[src/rtl/sprite_loader.sv]
// sprite_loader: double-buffered 8x8 sprite bitmap, loaded one row per valid/ready beat, read through {y,x}.
// Define SPRITE_MIRROR_EN to add i_flip_x, which mirrors the read port horizontally.
module sprite_loader #(
    parameter int SPRITE_W = 8,
    parameter int SPRITE_H = 8
) (
    input  logic                clk,
    input  logic                rst_n,
    input  logic                i_start,
    input  logic                i_row_valid,
    input  logic [SPRITE_W-1:0] i_row_data,
    output logic                o_row_ready,
    input  logic                i_frame_sync,
    output logic                o_busy,
    output logic                o_swapped,
    input  logic [5:0]          i_rom_counter,
`ifdef SPRITE_MIRROR_EN
    input  logic                i_flip_x,
`endif
    output logic                o_sprite_color
);

    typedef enum logic [1:0] {IDLE, LOAD, COMMIT} state_t;

    state_t              state;
    logic                active_bank;
    logic [2:0]          row_idx;
    logic [SPRITE_W-1:0] bank [2][SPRITE_H];
    logic [SPRITE_W-1:0] active_row;
    logic [2:0]          pix_x;

    function automatic logic [SPRITE_W-1:0] default_row(input logic [2:0] r);
        case (r)
            3'd0:    default_row = 8'b0111_0000;
            3'd1:    default_row = 8'b1111_0000;
            3'd2:    default_row = 8'b0011_0000;
            3'd3:    default_row = 8'b0011_1001;
            3'd4:    default_row = 8'b0011_1111;
            3'd5:    default_row = 8'b0001_1110;
            3'd6:    default_row = 8'b0001_0100;
            default: default_row = 8'b0001_0100;
        endcase
    endfunction

    // Writes always target the inactive bank, so the display only ever sees a complete sprite.
    always_ff @(posedge clk or negedge rst_n) begin
        if (!rst_n) begin
            for (int b = 0; b < 2; b++) begin
                for (int r = 0; r < SPRITE_H; r++) begin
                    bank[b][r] <= default_row(3'(r));
                end
            end
            state       <= IDLE;
            active_bank <= 1'b0;
            row_idx     <= 3'd0;
            o_row_ready <= 1'b0;
            o_busy      <= 1'b0;
            o_swapped   <= 1'b0;
        end else begin
            o_swapped <= 1'b0;
            if (i_start) begin
                state       <= LOAD;
                row_idx     <= 3'd0;
                o_row_ready <= 1'b1;
                o_busy      <= 1'b1;
            end else begin
                case (state)
                    LOAD: begin
                        if (i_row_valid && o_row_ready) begin
                            bank[~active_bank][row_idx] <= i_row_data;
                            row_idx <= row_idx + 3'd1;
                            if (row_idx == 3'(SPRITE_H - 1)) begin
                                state       <= COMMIT;
                                o_row_ready <= 1'b0;
                            end
                        end
                    end
                    COMMIT: begin
                        if (i_frame_sync) begin
                            active_bank <= ~active_bank;
                            state       <= IDLE;
                            o_busy      <= 1'b0;
                            o_swapped   <= 1'b1;
                        end
                    end
                    default: begin
                        o_row_ready <= 1'b0;
                        o_busy      <= 1'b0;
                    end
                endcase
            end
        end
    end

    assign active_row = bank[active_bank][i_rom_counter[5:3]];

`ifdef SPRITE_MIRROR_EN
    assign pix_x = i_flip_x ? (3'd7 - i_rom_counter[2:0]) : i_rom_counter[2:0];
`else
    assign pix_x = i_rom_counter[2:0];
`endif

    assign o_sprite_color = active_row[pix_x];

endmodule

[config.mk]
export PLATFORM = ihp-sg13g2
export DESIGN_NAME = sprite_loader
export DESIGN_NICKNAME = d
export VERILOG_FILES = /design/src/rtl/sprite_loader.sv
export SDC_FILE = /design/constraint.sdc
export NUM_CORES = 1
export LEC_CHECK = 0
export BUFFER_PORTS_ARGS = -buffer_cell sg13g2_buf_2
export CELL_PAD_IN_SITES_DETAIL_PLACEMENT = 2
export CELL_PAD_IN_SITES_GLOBAL_PLACEMENT = 2
export CORE_MARGIN = 25
export CORE_UTILIZATION = 25
export DETAILED_ROUTE_END_ITERATION = 8
export GPL_TIMING_DRIVEN = 0
export HOLD_SLACK_MARGIN = 0.12
export PLACE_DENSITY = 0.54
export SYNTH_ARGS = -nofsm -noshare
export SYNTH_HDL_FRONTEND = slang
export SYNTH_SLANG_ARGS = --single-unit
export TNS_END_PERCENT = 50
[constraint.sdc]
create_clock -name clk -period 1.9 [get_ports clk]
set_input_delay 0.38 -clock clk [delete_from_list [all_inputs] [get_ports clk]]
set_output_delay 0.38 -clock clk [all_outputs]
set_load 0.005 [all_outputs]
[ihp-sg13g2_excerpts/config.mk]
# Some lines of ihp-sg13g2/config.mk
# The design's config.mk overrides what is set with ?=.
export DONT_USE_CELLS += \
sg13g2_lgcp_1 \
sg13g2_sighold \
sg13g2_slgcp_1 \
sg13g2_dfrbp_2
export IO_PLACER_V ?= Metal2
export IO_PLACER_H ?= Metal3
export MIN_ROUTING_LAYER    ?= Metal2
export MAX_ROUTING_LAYER    ?= Metal5
[ihp-sg13g2_excerpts/tech.lef]
# Some lines of ihp-sg13g2/lef/sg13g2_tech.lef
LAYER Metal1
  TYPE ROUTING ;
  DIRECTION HORIZONTAL ;
  PITCH 0.42 ;
  WIDTH 0.16 ;
END Metal1
LAYER Metal2
  TYPE ROUTING ;
  DIRECTION VERTICAL ;
  PITCH 0.48 ;
  WIDTH 0.20 ;
END Metal2
LAYER Metal3
  TYPE ROUTING ;
  DIRECTION HORIZONTAL ;
  PITCH 0.42 ;
  WIDTH 0.20 ;
END Metal3
LAYER Metal4
  TYPE ROUTING ;
  DIRECTION VERTICAL ;
  PITCH 0.48 ;
  WIDTH 0.20 ;
END Metal4
LAYER Metal5
  TYPE ROUTING ;
  DIRECTION HORIZONTAL ;
  PITCH 0.42 ;
  WIDTH 0.20 ;
END Metal5
# Some lines of ihp-sg13g2/lef/sg13g2_stdcell.lef
SITE CoreSite
  CLASS CORE ;
  SIZE 0.48 BY 3.78 ;
END CoreSite
[ihp-sg13g2_excerpts/setRC.tcl]
# Some lines of ihp-sg13g2/setRC.tcl
# Resistance in kohm and capacitance in pF, per um of wire. Final timing uses extracted values instead.
set_layer_rc -layer Metal2 -resistance 2.53519E-03 -capacitance 1.69121E-04
set_layer_rc -layer Metal3 -resistance 1.54329E-03 -capacitance 1.82832E-04
set_layer_rc -layer Metal4 -resistance 6.31424E-04 -capacitance 1.66454E-04
set_layer_rc -layer Metal5 -resistance 6.84051E-04 -capacitance 8.57431E-05
set_wire_rc -signal -resistance 2.07259E-03 -capacitance 1.73072E-04
set_wire_rc -clock -resistance 2.48603E-03 -capacitance 1.44812E-04
[ihp-sg13g2_excerpts/cells.lib]
/* An excerpt, not the whole library; the values are those that the flow read. It holds, for a
   selection of cell families, the type with the most total area after synthesis of the first run.
   It also covers part of the worst setup path after layout of the first run. Delay tables are given
   for some arcs of that path. Everything else is left out. */
/* ihp-sg13g2/lib/sg13g2_stdcell_typ_1p20V_25C.lib */
library (sg13g2_stdcell_typ_1p20V_25C) {
  delay_model : table_lookup;
  capacitive_load_unit (1,pf);
  leakage_power_unit : "1pW";
  time_unit : "1ns";
  voltage_unit : "1V";
  nom_temperature : 25;
  nom_voltage : 1.2;
  operating_conditions (sg13g2_stdcell_typ_1p20V_25C) {
    process : 1;
    temperature : 25;
    voltage : 1.2;
  }
  lu_table_template (TIMING_DELAY_7x7ds1) {
    variable_1 : input_net_transition;
    variable_2 : total_output_net_capacitance;
  }
  cell (sg13g2_buf_1) {
    area : 7.2576;
    cell_leakage_power : 110.317;
    pin (X) {
      direction : "output";
      function : "A";
    }
    pin (A) {
      direction : "input";
      capacitance : 0.00226339;
    }
  }
  cell (sg13g2_dfrbpq_1) {
    area : 48.9888;
    cell_leakage_power : 510.516;
    pin (Q) {
      direction : "output";
      function : "IQ";
    }
    pin (CLK) {
      direction : "input";
      capacitance : 0.00276968;
    }
    pin (D) {
      direction : "input";
      capacitance : 0.00141962;
    }
    pin (RESET_B) {
      direction : "input";
      capacitance : 0.00508666;
    }
    ff (IQ,IQN) {
      clear : "RESET_B'";
      clocked_on : "CLK";
      next_state : "D";
    }
  }
  cell (sg13g2_mux2_1) {
    area : 18.144;
    cell_leakage_power : 246.339;
    pin (X) {
      direction : "output";
      function : "(!S*A0)+(S*A1)";
    }
    pin (A0) {
      direction : "input";
      capacitance : 0.00278055;
    }
    pin (A1) {
      direction : "input";
      capacitance : 0.00288461;
    }
    pin (S) {
      direction : "input";
      capacitance : 0.00505031;
    }
  }
  cell (sg13g2_nand2_1) {
    area : 7.2576;
    cell_leakage_power : 81.2456;
    pin (Y) {
      direction : "output";
      function : "!(A*B)";
    }
    pin (A) {
      direction : "input";
      capacitance : 0.00288593;
    }
    pin (B) {
      direction : "input";
      capacitance : 0.00297812;
    }
  }
  cell (sg13g2_nand4_1) {
    area : 10.8864;
    pin (Y) {
      direction : "output";
      function : "!(A*B*C*D)";
      timing () {
        related_pin : "A";
        timing_sense : negative_unate;
        timing_type : combinational;
        cell_fall (TIMING_DELAY_7x7ds1) {
          index_1 ("0.0186, 0.0966, 0.174, 0.3294, 0.6408, 1.263, 2.5074");
          index_2 ("0.001, 0.0234, 0.039, 0.0648, 0.108, 0.18, 0.3");
          values ( \
            "0.0571422, 0.23621, 0.358715, 0.560983, 0.899797, 1.46363, 2.40448", \
            "0.0832838, 0.269501, 0.392465, 0.595222, 0.934148, 1.49842, 2.43911", \
            "0.101703, 0.302745, 0.426483, 0.629321, 0.968394, 1.53301, 2.47339", \
            "0.128065, 0.362824, 0.492718, 0.69756, 1.03638, 1.60097, 2.54196", \
            "0.166688, 0.458366, 0.607765, 0.829731, 1.17673, 1.74079, 2.68016", \
            "0.222943, 0.598115, 0.783269, 1.04512, 1.43144, 2.02012, 2.9652", \
            "0.306275, 0.798252, 1.03454, 1.36326, 1.83016, 2.50546, 3.51282" \
          );
        }
      }
    }
    pin (A) {
      direction : "input";
      capacitance : 0.00287103;
    }
    pin (B) {
      direction : "input";
      capacitance : 0.00301034;
    }
    pin (C) {
      direction : "input";
      capacitance : 0.00302907;
    }
    pin (D) {
      direction : "input";
      capacitance : 0.00299934;
    }
  }
  cell (sg13g2_nor2_1) {
    area : 7.2576;
    pin (Y) {
      direction : "output";
      function : "!(A+B)";
      timing () {
        related_pin : "B";
        timing_sense : negative_unate;
        timing_type : combinational;
        cell_rise (TIMING_DELAY_7x7ds1) {
          index_1 ("0.0186, 0.0966, 0.174, 0.3294, 0.6408, 1.263, 2.5074");
          index_2 ("0.001, 0.0234, 0.039, 0.0648, 0.108, 0.18, 0.3");
          values ( \
            "0.0354437, 0.167884, 0.257977, 0.406183, 0.654438, 1.06774, 1.75696", \
            "0.0583183, 0.203188, 0.293381, 0.442158, 0.690831, 1.10461, 1.79402", \
            "0.0706742, 0.236449, 0.327929, 0.476635, 0.725244, 1.14, 1.82824", \
            "0.0875366, 0.294866, 0.395804, 0.54924, 0.798443, 1.21217, 1.90141", \
            "0.110238, 0.382659, 0.507416, 0.682432, 0.944948, 1.36212, 2.05097", \
            "0.139966, 0.503209, 0.664244, 0.885028, 1.19355, 1.64636, 2.34522", \
            "0.178398, 0.659607, 0.878351, 1.16965, 1.5666, 2.11326, 2.89652" \
          );
        }
      }
    }
    pin (A) {
      direction : "input";
      capacitance : 0.00304068;
    }
    pin (B) {
      direction : "input";
      capacitance : 0.00291906;
    }
  }
  cell (sg13g2_o21ai_1) {
    area : 9.072;
    cell_leakage_power : 126.64;
    pin (Y) {
      direction : "output";
      function : "!((A1+A2)*B1)";
    }
    pin (A1) {
      direction : "input";
      capacitance : 0.00337155;
    }
    pin (A2) {
      direction : "input";
      capacitance : 0.0033406;
    }
    pin (B1) {
      direction : "input";
      capacitance : 0.00320963;
    }
  }
}
* Yosys cells after proc, flatten, opt, wreduce, memory -nomap -nowiden
Index checks and enable logic that the tools add are counted.
** Storage, ports and cells
- Bits in registers :: 137
- Bits of input ports :: 19
- Output and inout port bits :: 4
- Word-level logic and storage cells :: 87
** Operators by class
- Add/subtract/negate cells :: 1
- $lt $le $gt $ge :: 7
- Equal/unequal tests :: 8
- Multiplexer cells :: 31
- Bitwise gates (word level) :: 6
- Reduce and logical (&&, ||, !) cells :: 12
** Operator list (number)
- two-way mux 64 bit :: 4
- bitwise mux 128 bit :: 1
- demux 64 bit (select 1 bit) :: 1
- binary-select mux 8 bit (select 3 bit) :: 1
- demux 8 bit (select 3 bit) :: 1
- two-way mux 8 bit :: 3
- two-way mux 1 bit :: 9
- two-way mux 3 bit :: 3
- inequality test 3 bit (second input constant) :: 3
- AND reduction 3 bit :: 3
- greater-or-equal comparator 4 bit (second input constant) :: 2
- two-way mux 2 bit :: 4
- inverter 3 -> 4 bit :: 2
- greater-or-equal comparator 2 bit (second input constant) :: 2
- < comparator 3 x 4 -> 1 bit (second input constant) :: 1
- < comparator 4 x 1 -> 1 bit (second input constant) :: 1
- inequality test 2 bit (second input constant) :: 2
- inverter 1 -> 2 bit :: 2
- one-hot mux 1 bit (2 select lines) :: 2
- one-hot mux 2 bit (2 select lines) :: 1
- AND reduction 2 bit :: 2
- AND reduction 4 bit :: 1
- nonzero test 2 bit :: 2
- adder 3 x 1 -> 3 bit (second input constant) :: 1
- other kinds (8) :: 11

* Depth between registers and ports, before layout
Gate-level depths: netlist of the first run.
- Depth after elaboration :: 9
- Depth in mapped cells :: 8
- Gate-level depth less buffers :: 6

* Least setup slack after synthesis of the first run
OpenSTA, ideal clock, no wires.
- Path kind :: input to output
- From :: input port i_rom_counter[4]
- To :: output port o_sprite_color
- Arrival :: 1360 ps
- Required time :: 1520 ps
- Setup slack :: 160 ps
- Cell stages on the path :: 8
- Buffers on the path :: 2
- Path through :: buf_2 -> buf_2 -> mux2_1 -> nor2_1 -> nor3_1 -> nor4_1 -> nand4_1 -> o21ai_1
** Between the ends
- Word-level cells in the longest chain between the ends :: 6
** RTL lines
- start, declared :: line 16 : input logic [5:0] i_rom_counter,
- inverter 3 -> 4 bit (implied by the code) :: line 95 : assign active_row = bank[active_bank][i_rom_counter[5:3]];
- binary-select mux 8 bit (select 3 bit) :: line 95
- two-way mux 8 bit (implied by the code) (2 in series) :: line 95
- binary-select mux 1 bit (select 3 bit) :: line 103 : assign o_sprite_color = active_row[pix_x];
- two-way mux 1 bit (implied by the code) :: line 103
- end, declared :: line 20 : output logic o_sprite_color
No other way between the ends. The select of a mux whose other input is x is not followed.

* Final worst setup path of the first run
Ends and elaborated chain as after synthesis.

* Use of the excerpt's cells after synthesis of the first run
** Instances and area
- dfrbpq_1 :: number 137, total area 6711.5 um^2
- mux2_1 :: number 70, total area 1270.1 um^2
- o21ai_1 :: number 81, total area 734.8 um^2
- nand2_1 :: number 86, total area 624.2 um^2
- buf_1 :: number 31, total area 225.0 um^2
- nor2_1 :: number 26, total area 188.7 um^2
- nand4_1 :: number 5, total area 54.4 um^2
- types not in the excerpt (26) :: number 145, total area 2115.5 um^2
- all cells :: number 581, total area 11924.2 um^2

* Cell delays on the worst setup path of the routed design of the first run
With extracted wires. A load is pins plus wire; the timer also models wire resistance, so a delay can differ from the table's value at that load.
** Launch
- Path kind :: input to output
- Input arrival :: 0.3800 ns
** Arc by arc
- buf_8 :: arc A->X, transitions rise->rise, input wire delay 0.0002 ns, slew at the input 0.0003 ns, load capacitance 0.0842 pF, arc delay 0.0780 ns
- buf_8 :: arc A->X, transitions rise->rise, input wire delay 0.0017 ns, slew at the input 0.0531 ns, load capacitance 0.0318 pF, arc delay 0.0846 ns
- buf_8 :: arc A->X, transitions rise->rise, input wire delay 0.0003 ns, slew at the input 0.0299 ns, load capacitance 0.0875 pF, arc delay 0.0944 ns
- mux2_1 :: arc S->X, transitions rise->fall, input wire delay 0.0009 ns, slew at the input 0.0551 ns, load capacitance 0.0044 pF, arc delay 0.1642 ns
- nor2_1 :: arc B->Y, transitions fall->rise, input wire delay 0.0000 ns, slew at the input 0.0386 ns, load capacitance 0.0126 pF, arc delay 0.1114 ns
- nor3_1 :: arc A->Y, transitions rise->fall, input wire delay 0.0001 ns, slew at the input 0.1199 ns, load capacitance 0.0069 pF, arc delay 0.0834 ns
- nor4_2 :: arc B->Y, transitions fall->rise, input wire delay 0.0001 ns, slew at the input 0.0539 ns, load capacitance 0.0060 pF, arc delay 0.1480 ns
- nand4_1 :: arc A->Y, transitions rise->fall, input wire delay 0.0001 ns, slew at the input 0.1130 ns, load capacitance 0.0082 pF, arc delay 0.1480 ns
- o21ai_1 :: arc A2->Y, transitions fall->rise, input wire delay 0.0001 ns, slew at the input 0.1317 ns, load capacitance 0.0182 pF, arc delay 0.2280 ns
- buf_2 :: arc A->X, transitions rise->rise, input wire delay 0.0005 ns, slew at the input 0.2150 ns, load capacitance 0.0084 pF, arc delay 0.1390 ns
** At the end point
- Arrival :: 1.6632 ns
- Required time :: 1.5200 ns
- Setup slack :: -0.1432 ns

==> results of run 1 <==
## metrics by stage
step	hold WS (ps)	area, µm²
6_report	137.5	14490
3_5_place_dp	275.7	12470
5_1_grt	123.8	14490
4_1_cts	121.3	14390
2_1_floorplan	260.5	11920
3_3_place_gp	269.8	12020
## power groups by stage
stage / logic [µW] / registers, µW / clock network [µW]
floorplan: 421 / 4480 / 0
global placement: 582 / 4520 / 0
detailed placement: 635 / 4520 / 0
CTS: 682 / 4490 / 3620
global route: 745 / 4510 / 3770
finish: 681 / 4490 / 3590
## layer usage
metal   global-route usage, %  routed length (µm)  vias to the layer above
Metal3                  9.627               14230                       68
Metal4                      0                 430                        0
Metal1                      -                   -                     2434
Metal5                      0                   0                        -
Metal2                  14.19               16740                     2406
## state kept, by name, indices dropped and copies added (netlist names)
name	flops
o_row_ready	1
bank	128
row_idx	3
o_busy	1
state	2
o_swapped	1
active_bank	1
## layout make-up
class	count	area (µm²)
Sequential cell	137	6711
Inverter	17	96.16
Clock inverter	9	48.99
Clock buffer	49	1504
Multi-Input combinational cell	372	4690
Buffer	55	678.6
Fill cell	3158	32460
Timing Repair Buffer	78	760.2
## logic make-up (layout without fill, tap and decap cells)
| kind of cell | count (synthesis) | after routing | synth area share (%) |
|---|---|---|---|
| buffers and inverters | 72 | 208 | 4.854 |
| multiplexers | 94 | 94 | 18.32 |
| AO/OA/AOI/OAI | 105 | 105 | 8.201 |
| flip-flops | 137 | 137 | 56.28 |
| XOR/XNOR | 4 | 4 | 0.4869 |
| AND/OR/NAND/NOR | 169 | 169 | 11.85 |
## synthesized netlist by cell type (all sizes together)
cell,number
nor3,14
nor2,26
a221oi,2
nor4,5
o21ai,81
xor2,1
nand3,6
xnor2,3
nor2b,7
mux4,24
a21oi,17
and2,3
inv,17
nand2,88
and4,1
or4,1
a22oi,2
mux2,70
buf,55
dfrbpq,137
and3,1
nand2b,8
or2,3
a21o,3
nand4,5
nand3b,1
## timing repair
| action | 4_1_cts | 5_1_grt |
|---|---|---|
| gates cloned | 0 | 0 |
| resized for setup | 53 | 12 |
| hold buffers | 0 | 0 |
| endpoints found under the setup margin | 1 | 1 |
| setup buffers | 0 | 5 |
| pin swaps | 4 | 6 |
## worst max-delay path by stage
stage,from,endpoint,slack (ps),cells after the start
floorplan,i_rom_counter[4],o_sprite_color,160,8
global placement,rst_n,bank[13],-520,1
detailed placement,i_rom_counter[3],o_sprite_color,-1060,11
CTS,active_bank,o_sprite_color,-180,8
global route,i_rom_counter[4],o_sprite_color,-220,10
finish,i_rom_counter[4],o_sprite_color,-140,10
==> results.sh, run 1 <==
export IMPL_outcome="finished, violations left"
export IMPL_violations="fanout limit, setup timing"
export IMPL_worst_slew_pin_slew_ps=348.5
export IMPL_total_power_uw=8760
export IMPL_fin_crit_ps=2043
export IMPL_final_common_cell="dfrbpq_1"
export IMPL_synth_area_mm2=0.01192
export IMPL_die_y_um=268.4
export IMPL_std_cell_rows=57
export IMPL_r2r_end="bank[123]"
export IMPL_ys_warn_count=1
export IMPL_fin_util_pct=30.86
export IMPL_ys_ff_latch=137
export IMPL_path_clk_slew_ps=30
export IMPL_combPwrFrac_pct=7.8
export IMPL_drc_errors=0
export IMPL_grt_total_usage_pct=5.843
export IMPL_diodes=0
export IMPL_syn_inst=581
export IMPL_irDropWorstVdd_mv=10.84
export IMPL_cts_buffer_depth=3
export IMPL_ff2ff_setup_slack_ps=220
export IMPL_wire_per_inst_um=43.80
export IMPL_clkLatencyLatePin_ps=370
export IMPL_fin_ws_ps=-143.2
export IMPL_setup_violations=1
export IMPL_drt_iter0_drc=156
export IMPL_synthTopCellsByArea="dfrbpq_1, mux2_1, mux4_1, o21ai_1, nand2_1"
export IMPL_h_tree_depth=5
export IMPL_rsz0062_at_grt="true"
export IMPL_swShare_pct=17.45
export IMPL_grt_pass1_wl_um=45930
export IMPL_port_buffers=10
export IMPL_cap_violations=0
export IMPL_syn_to_final_growth_pct=21.52
export IMPL_crit_chain="buf_8 -> buf_8 -> buf_8 -> mux2_1 -> nor2_1 -> nor3_1 -> nor4_2 -> nand4_1 -> o21ai_1 -> buf_2"
export IMPL_timing_setup_tns_ps=-143.2
export IMPL_first_pass_iters=5
export IMPL_drv_fanout=1
export IMPL_pwr_share_seq_pct=51.3
export IMPL_first_global_vias=5471
export IMPL_drv_slew=0
export IMPL_num_io_pins=23
export IMPL_drt_wl_total_um=31400
export IMPL_min_to="row_idx[2]"
export IMPL_cp_max_fo=8
export IMPL_start_util_pct=25.40
export IMPL_yosys_area_top_type_share_pct=56.28
export IMPL_mostFrequentLayoutCells="dfrbpq_1, buf_1, nand2_1"
export IMPL_hp_class="in -> reg"
export IMPL_cp_arrival_ps=1660
export IMPL_hp_start="i_start"
export IMPL_antenna_left=0
export IMPL_path_buf_inv=4
export IMPL_die_area_mm2=0.07204
export IMPL_synth_seq_area_share_pct=56.28
export IMPL_final_cells=717
export IMPL_gr_total_overflow=0
export IMPL_power_density_mw_per_mm2=604.6
export IMPL_max_freq_mhz=489.4
export IMPL_finalHoldViolCount=0
export IMPL_fin_crit_sh_pct=107.5
export IMPL_finClkSkew_ps=6.373
export IMPL_drive_above_1_share_pct=16.60
export IMPL_end_kind="output port"
export IMPL_taps=0
export IMPL_max_stage_delay_ps=230
export IMPL_dr_total_vias=4908
export IMPL_post_place_ws_ps=-1063
export IMPL_coreArea_mm2=0.04695
export IMPL_critical_path_slowest_cell="o21ai_1"
export IMPL_syn_area_per_cell_um2=20.52
export IMPL_r2r_cells=8
export IMPL_r2r_start="state[1]"
export IMPL_synth_nets=600
export IMPL_dp_cells=654
export IMPL_crit_path_frequent_cell="buf_8"
export IMPL_grt_max_degree=17
export IMPL_cts_buffers=49
export IMPL_clockRootBuffer="buf_8"
export IMPL_cts_tree="built"
export IMPL_power_switching_uw=1529
export IMPL_slew_limit_headroom_pct=86.10
export IMPL_synth_cell_types=33
export IMPL_p_int_uw=7229
export IMPL_nets=729
export IMPL_dieWidth_um=268.4
export IMPL_critical_path_top_delay_family="simple AND/OR/NAND/NOR gates"
export IMPL_p_leak_uw=2.113
export IMPL_pwr_share_clk_pct=40.9
export IMPL_synth_top_cell_by_area="dfrbpq_1"
export IMPL_antenna_found_initial=0
export IMPL_cts_sinks=137
export IMPL_required_ps=1520
export IMPL_vias_per_cell=6.845
export IMPL_crit_type="in -> out"
export IMPL_gp_congestion=0.4640
export IMPL_place_detailed_hpwl_um=24160
export IMPL_hold_path_cell_count=2
export IMPL_startpoint_type="input port"
(Power assumes the default switching activity.)
==> inputs of run 2 (changes only) <==
--- a/config.mk
+++ b/config.mk
@@ -13,7 +13,7 @@
 export DETAILED_ROUTE_END_ITERATION = 8
 export GPL_TIMING_DRIVEN = 0
 export HOLD_SLACK_MARGIN = 0.12
-export PLACE_DENSITY = 0.54
+export PLACE_DENSITY = 0.61
 export SYNTH_ARGS = -nofsm -noshare
 export SYNTH_HDL_FRONTEND = slang
 export SYNTH_SLANG_ARGS = --single-unit
==> constraint.sdc (replaced) <==
create_clock -name clk -period 1.8 [get_ports clk]
set_input_delay 0.36 -clock clk [delete_from_list [all_inputs] [get_ports clk]]
set_output_delay 0.36 -clock clk [all_outputs]
set_load 0.005 [all_outputs]
==> results.sh, run 2 (same netlist as run 1, synthesis figures left out) <==
export IMPL_taps=0
export IMPL_finalHoldViolCount=0
export IMPL_dieWidth_um=268.4
export IMPL_cap_violations=0
export IMPL_cp_arrival_ps=1590
export IMPL_pwr_share_seq_pct=51.3
export IMPL_num_io_pins=23
export IMPL_wire_per_inst_um=42.06
export IMPL_grt_pass1_wl_um=44980
export IMPL_grt_max_degree=17
export IMPL_clockRootBuffer="buf_8"
export IMPL_coreArea_mm2=0.04695
export IMPL_final_common_cell="dfrbpq_1"
export IMPL_path_buf_inv=4
export IMPL_drv_fanout=1
export IMPL_timing_setup_tns_ps=-151.4
export IMPL_fin_ws_ps=-151.4
export IMPL_drv_slew=0
export IMPL_startpoint_type="input port"
export IMPL_die_area_mm2=0.07204
export IMPL_clkLatencyLatePin_ps=370
export IMPL_gp_congestion=0.4618
export IMPL_h_tree_depth=5
export IMPL_fin_util_pct=30.87
export IMPL_end_kind="output port"
export IMPL_finClkSkew_ps=7.459
export IMPL_hp_class="in -> reg"
export IMPL_vias_per_cell=6.784
export IMPL_violations="fanout limit, setup timing"
export IMPL_mostFrequentLayoutCells="dfrbpq_1, nand2_1, buf_1, o21ai_1, mux2_1"
export IMPL_nets=729
export IMPL_critical_path_slowest_cell="o21ai_1"
export IMPL_diodes=0
export IMPL_max_stage_delay_ps=190
export IMPL_cts_sinks=137
export IMPL_gr_total_overflow=0
export IMPL_drt_wl_total_um=30160
export IMPL_port_buffers=10
export IMPL_total_power_uw=9239
export IMPL_required_ps=1440
export IMPL_antenna_left=0
export IMPL_first_pass_iters=4
export IMPL_drive_above_1_share_pct=16.60
export IMPL_largest_register="bank"
export IMPL_pwr_share_clk_pct=40.8
export IMPL_crit_chain="buf_8 -> buf_8 -> buf_8 -> or2_1 -> o21ai_1 -> nor3_1 -> nor4_1 -> nand4_1 -> o21ai_1 -> buf_2"
export IMPL_cts_buffers=49
export IMPL_start_util_pct=25.40
export IMPL_power_density_mw_per_mm2=637.4
export IMPL_reg_top3="bank x128, row_idx x3, state x2"
export IMPL_cp_max_fo=8
export IMPL_dr_total_vias=4864
export IMPL_critical_path_top_delay_family="simple AND/OR/NAND/NOR gates"
export IMPL_irDropWorstVdd_mv=11.20
export IMPL_die_y_um=268.4
export IMPL_syn_to_final_growth_pct=21.56
export IMPL_power_switching_uw=1604
export IMPL_worst_slew_pin_slew_ps=333.8
export IMPL_largest_reg_flops=128
export IMPL_path_clk_slew_ps=20
export IMPL_drc_errors=0
export IMPL_max_freq_mhz=512.5
export IMPL_crit_type="in -> out"
export IMPL_slew_limit_headroom_pct=86.69
export IMPL_outcome="finished, violations left"
export IMPL_swShare_pct=17.36
export IMPL_combPwrFrac_pct=7.8
export IMPL_setup_violations=1
export IMPL_p_leak_uw=2.118
export IMPL_fin_crit_ps=1951
export IMPL_fin_crit_sh_pct=108.4
export IMPL_place_detailed_hpwl_um=23250
export IMPL_crit_path_frequent_cell="buf_8"
export IMPL_first_global_vias=5565
export IMPL_p_int_uw=7632
export IMPL_antenna_found_initial=0
export IMPL_cts_tree="built"
export IMPL_grt_total_usage_pct=5.610
export IMPL_std_cell_rows=57
export IMPL_drt_iter0_drc=187
export IMPL_rsz0062_at_grt="true"
export IMPL_cts_buffer_depth=3
## run 2: area by class of cell
type	count	area (µm²)
fillers	3129	32460
plain buffers	55	656.8
clock inverters	9	48.99
flip-flops and latches	137	6713
repair buffers	78	803.8
clock buffers	49	1504
inverters	17	96.16
multi-input cells	372	4672
## run 2: path summary, 6_finish.rpt
path,cells after the start,endpoint,start,slack [ps]
worst max-delay path,10,o_sprite_color,i_rom_counter[3],-150
worst min-delay path,2,bank[55],i_row_data[7],170
worst max register to register,7,bank[13],state[1],150
worst min register to register,2,bank[23],bank[23],280
max in group asynchronous,5,bank[78],rst_n,540
min in group asynchronous,2,row_idx[2],rst_n,430
## run 2: repair_timing
item	in CTS	in global routing
endpoints found under the setup margin	1	13
gates resized for setup	45	21
endpoints found under the hold margin	2	0
setup buffers	2	4
hold buffers	1	0
cloned	0	0
pin swaps	7	9
## run 2: power by group through the flow
stage | clock network [µW] | logic (µW) | registers (µW)
after floorplan | 0 | 444 | 4730
after global placement | 0 | 607 | 4770
after detailed placement | 0 | 668 | 4770
after CTS | 3790 | 708 | 4740
after global routing | 3950 | 784 | 4760
final | 3770 | 723 | 4740
## run 2: through the flow
step | hold WS [ps] | worst slack (ps) | instances | instance area [µm²]
after global routing | 144.3 | -246.6 | 717 | 14500
after detailed placement | 276.2 | -1031 | 652 | 12460
after global placement | 271.4 | -513.1 | 591 | 12020
after CTS | 150.9 | -210.6 | 713 | 14310
final | 165.7 | -151.4 | 717 | 14500
after floorplan | 260.5 | 100.0 | 581 | 11920
## run 2: layer usage
layer,part of all wire [%],track usage (%),wire length [µm],up-vias
Metal3,45,9.195,13510,63
Metal1,-,-,-,2429
Metal4,2.1,0.1190,637,0
Metal2,53,13.57,16010,2372
Metal5,0,0,0,-
## run 2: worst reg2reg max path, delay by kind of cell (launching register included)
kind | cells | stage delay [ps]
AND/OR/NAND/NOR | 3 | 710
buffers and inverters | 3 | 460
multiplexers | 1 | 170
flip-flops | 1 | 190
==> inputs of run 3 (changes only) <==
--- a/config.mk
+++ b/config.mk
@@ -5,6 +5,7 @@
 export SDC_FILE = /design/constraint.sdc
 export NUM_CORES = 1
 export LEC_CHECK = 0
+export ABC_AREA = 1
 export BUFFER_PORTS_ARGS = -buffer_cell sg13g2_buf_2
 export CELL_PAD_IN_SITES_DETAIL_PLACEMENT = 2
 export CELL_PAD_IN_SITES_GLOBAL_PLACEMENT = 2
@@ -12,8 +13,8 @@
 export CORE_UTILIZATION = 25
 export DETAILED_ROUTE_END_ITERATION = 8
 export GPL_TIMING_DRIVEN = 0
-export HOLD_SLACK_MARGIN = 0.12
-export PLACE_DENSITY = 0.61
+export HOLD_SLACK_MARGIN = 0.05
+export PLACE_DENSITY = 0.64
 export SYNTH_ARGS = -nofsm -noshare
 export SYNTH_HDL_FRONTEND = slang
 export SYNTH_SLANG_ARGS = --single-unit
==> results.sh, run 3 <==
export IMPL_max_freq_mhz=496.3
export IMPL_gr_total_overflow=0
export IMPL_fin_crit_sh_pct=111.9
export IMPL_cp_arrival_ps=1650
export IMPL_yosys_area_top_type_share_pct=52.60
export IMPL_place_area_mm2=0.01344
export IMPL_syn_inst=790
export IMPL_ys_warn_count=1
export IMPL_crit_path_frequent_cell="nand3_1"
export IMPL_fin_ws_ps=-214.9
export IMPL_final_common_cell="nand2_1"
export IMPL_nets=955
export IMPL_antenna_left=0
export IMPL_routed_wl_metal3_um=17260
export IMPL_drv_fanout=1
export IMPL_synth_common_cells="nand2_1, o21ai_1, dfrbpq_1"
export IMPL_cts_sinks=137
export IMPL_drt_iter0_drc=273
export IMPL_slew_limit_headroom_pct=87.56
export IMPL_synth_seq_area_share_pct=52.60
export IMPL_finalHoldViolCount=0
export IMPL_cts_buffer_depth=3
export IMPL_cap_violations=0
export IMPL_power_density_mw_per_mm2=647.3
export IMPL_yosys_cell_count_top_type="nand2_1"
export IMPL_num_fill_cells=3484
export IMPL_crit_chain="buf_8 -> inv_8 -> buf_16 -> buf_16 -> buf_16 -> buf_16 -> buf_1 -> nand3_1 -> nand3_1 -> nand3_1 -> nand3_1 -> nand3_1 -> nand2_2 -> nand2_2 -> nand2_2 -> buf_2"
export IMPL_drv_slew=0
export IMPL_metal4WireLength_um=433
export IMPL_synth_nets=809
export IMPL_mostFrequentLayoutCells="nand2_1, o21ai_1, dfrbpq_1"
export IMPL_wire_per_inst_um=40.02
export IMPL_ys_ff_latch=137
export IMPL_min_to="bank[82]"
export IMPL_vias_per_cell=6.409
export IMPL_routedLengthmetal2_um=20050
export IMPL_crit_type="reg -> out"
export IMPL_total_power_uw=9971
export IMPL_reg_top3="bank x128, row_idx x3, state x2"
export IMPL_r2r_cells=13
export IMPL_place_detailed_hpwl_um=28830
export IMPL_first_pass_iters=4
export IMPL_synth_area_mm2=0.01276
export IMPL_path_buf_inv=8
export IMPL_hold_path_cell_count=2
export IMPL_diodes=0
export IMPL_synth_cell_types=24
export IMPL_startpoint_type="flip-flop"
export IMPL_antenna_found_initial=0
export IMPL_irDropWorstVdd_mv=10.09
export IMPL_port_buffers=17
export IMPL_clockRootBuffer="buf_8"
export IMPL_hp_class="in -> reg"
export IMPL_die_area_mm2=0.07613
export IMPL_fin_util_pct=30.68
export IMPL_num_io_pins=23
export IMPL_clkLatencyLatePin_ps=380
export IMPL_final_area_mm2=0.01540
export IMPL_max_stage_delay_ps=180
export IMPL_top_layer="Metal4"
export IMPL_cts_tree="built"
export IMPL_finClkSkew_ps=18.00
export IMPL_holdWs_ps=140.9
export IMPL_cp_max_fo=8
export IMPL_hp_start="i_row_data[2]"
export IMPL_drt_wl_total_um=37740
export IMPL_violations="fanout limit, setup timing"
export IMPL_ff2ff_setup_slack_ps=110
export IMPL_grt_max_degree=17
export IMPL_setup_violations=1
export IMPL_synthTopCellsByArea="dfrbpq_1, nand2_1, o21ai_1, nand3_1, nand2_2"
export IMPL_start_util_pct=25.42
export IMPL_synth_top_cell_by_area="dfrbpq_1"
export IMPL_required_ps=1440
export IMPL_end_kind="output port"
export IMPL_fin_crit_ps=2015
export IMPL_syn_area_per_cell_um2=16.15
export IMPL_coreArea_mm2=0.05021
export IMPL_drc_errors=0
export IMPL_die_y_um=275.9
export IMPL_critical_path_top_delay_family="simple AND/OR/NAND/NOR gates"
export IMPL_gp_congestion=0.4551
export IMPL_largest_register="bank"
export IMPL_largest_reg_flops=128
export IMPL_path_clk_slew_ps=30
export IMPL_synth_main_ff_cell="dfrbpq_1"
export IMPL_worst_slew_pin_slew_ps=311.9
export IMPL_p_leak_uw=2.253
export IMPL_rsz0062_at_grt="true"
export IMPL_syn_to_final_growth_pct=20.72
export IMPL_cts_buffers=49
export IMPL_first_global_vias=6767
export IMPL_critical_path_slowest_cell="dfrbpq_1"
export IMPL_grt_total_usage_pct=6.601
export IMPL_r2r_start="active_bank"
export IMPL_dieWidth_um=275.9
export IMPL_std_cell_rows=59
export IMPL_drive_above_1_share_pct=21.95
export IMPL_h_tree_depth=5
export IMPL_dr_total_vias=6044
export IMPL_r2r_end="bank[92]"
export IMPL_grt_pass1_wl_um=55120
export IMPL_outcome="finished, violations left"
export IMPL_taps=0
[run 3: cell type report]
type	instances	area, µm²	area share [%]
Buffer	54	954.4	6.196
Clock buffer	49	1504	9.764
Clock inverter	9	48.99	0.3180
Inverter	34	219.5	1.425
Multi-Input combinational cell	565	4950	32.13
Sequential cell	137	6711	43.57
Timing Repair Buffer	95	1016	6.596
[run 3: cell families (layout without fill, tap and decap cells)]
| logic type | Yosys count | after routing | synth area share, % |
|---|---|---|---|
| buffers and inverters | 88 | 241 | 8.958 |
| XOR/XNOR | 1 | 1 | 0.1138 |
| AO/OA/AOI/OAI | 169 | 169 | 12.04 |
| AND/OR/NAND/NOR | 395 | 395 | 26.29 |
| flip-flops | 137 | 137 | 52.60 |
[run 3: what timing repair did]
action / 4_1_cts / 5_1_grt
hold buffers: 0 / 0
pin swaps: 4 / 8
setup buffers: 5 / 1
setup endpoints to repair: 51 / 1
gates resized for setup: 51 / 18
[run 3: report_power, final]
part           internal, µW  switching (µW)
Combinational           696             819
Sequential             4490             103
Clock                  2650            1210
Total                  7840            2130
[run 3: per-stage QoR]
stage	setup TNS, ps	std cells	worst slack [ps]
2_1_floorplan	0	790	362.6
3_3_place_gp	-85120	807	-681.0
3_5_place_dp	-6787	879	-630.3
4_1_cts	-254.2	942	-254.2
5_1_grt	-335.4	943	-335.4
6_report	-214.9	943	-214.9
[run 3: worst max path at each step]
stage          depth (start not counted)  slack (ps)        endpoint              from
2_1_floorplan                         11         360  o_sprite_color  i_rom_counter[4]
3_3_place_gp                           1        -680       bank[118]             rst_n
3_5_place_dp                          15        -630  o_sprite_color  i_rom_counter[4]
4_1_cts                               15        -250  o_sprite_color       active_bank
5_1_grt                               16        -340  o_sprite_color       active_bank
6_report                              16        -210  o_sprite_color       active_bank
[run 3: worst register-to-register path: cells and delay by family, from the launching register on]
family / cells / stage delay [ps]
buffers and inverters: 10 / 930
AND/OR/NAND/NOR: 2 / 240
flip-flops: 1 / 180
AO/OA/AOI/OAI: 1 / 170
[run 3: routing by layer]
metal / global-route usage [%] / vias to the layer above
Metal1: - / 3042
Metal2: 16.03 / 2961
Metal3: 10.81 / 41
Metal4: 0.07855 / 0
Metal5: 0 / -
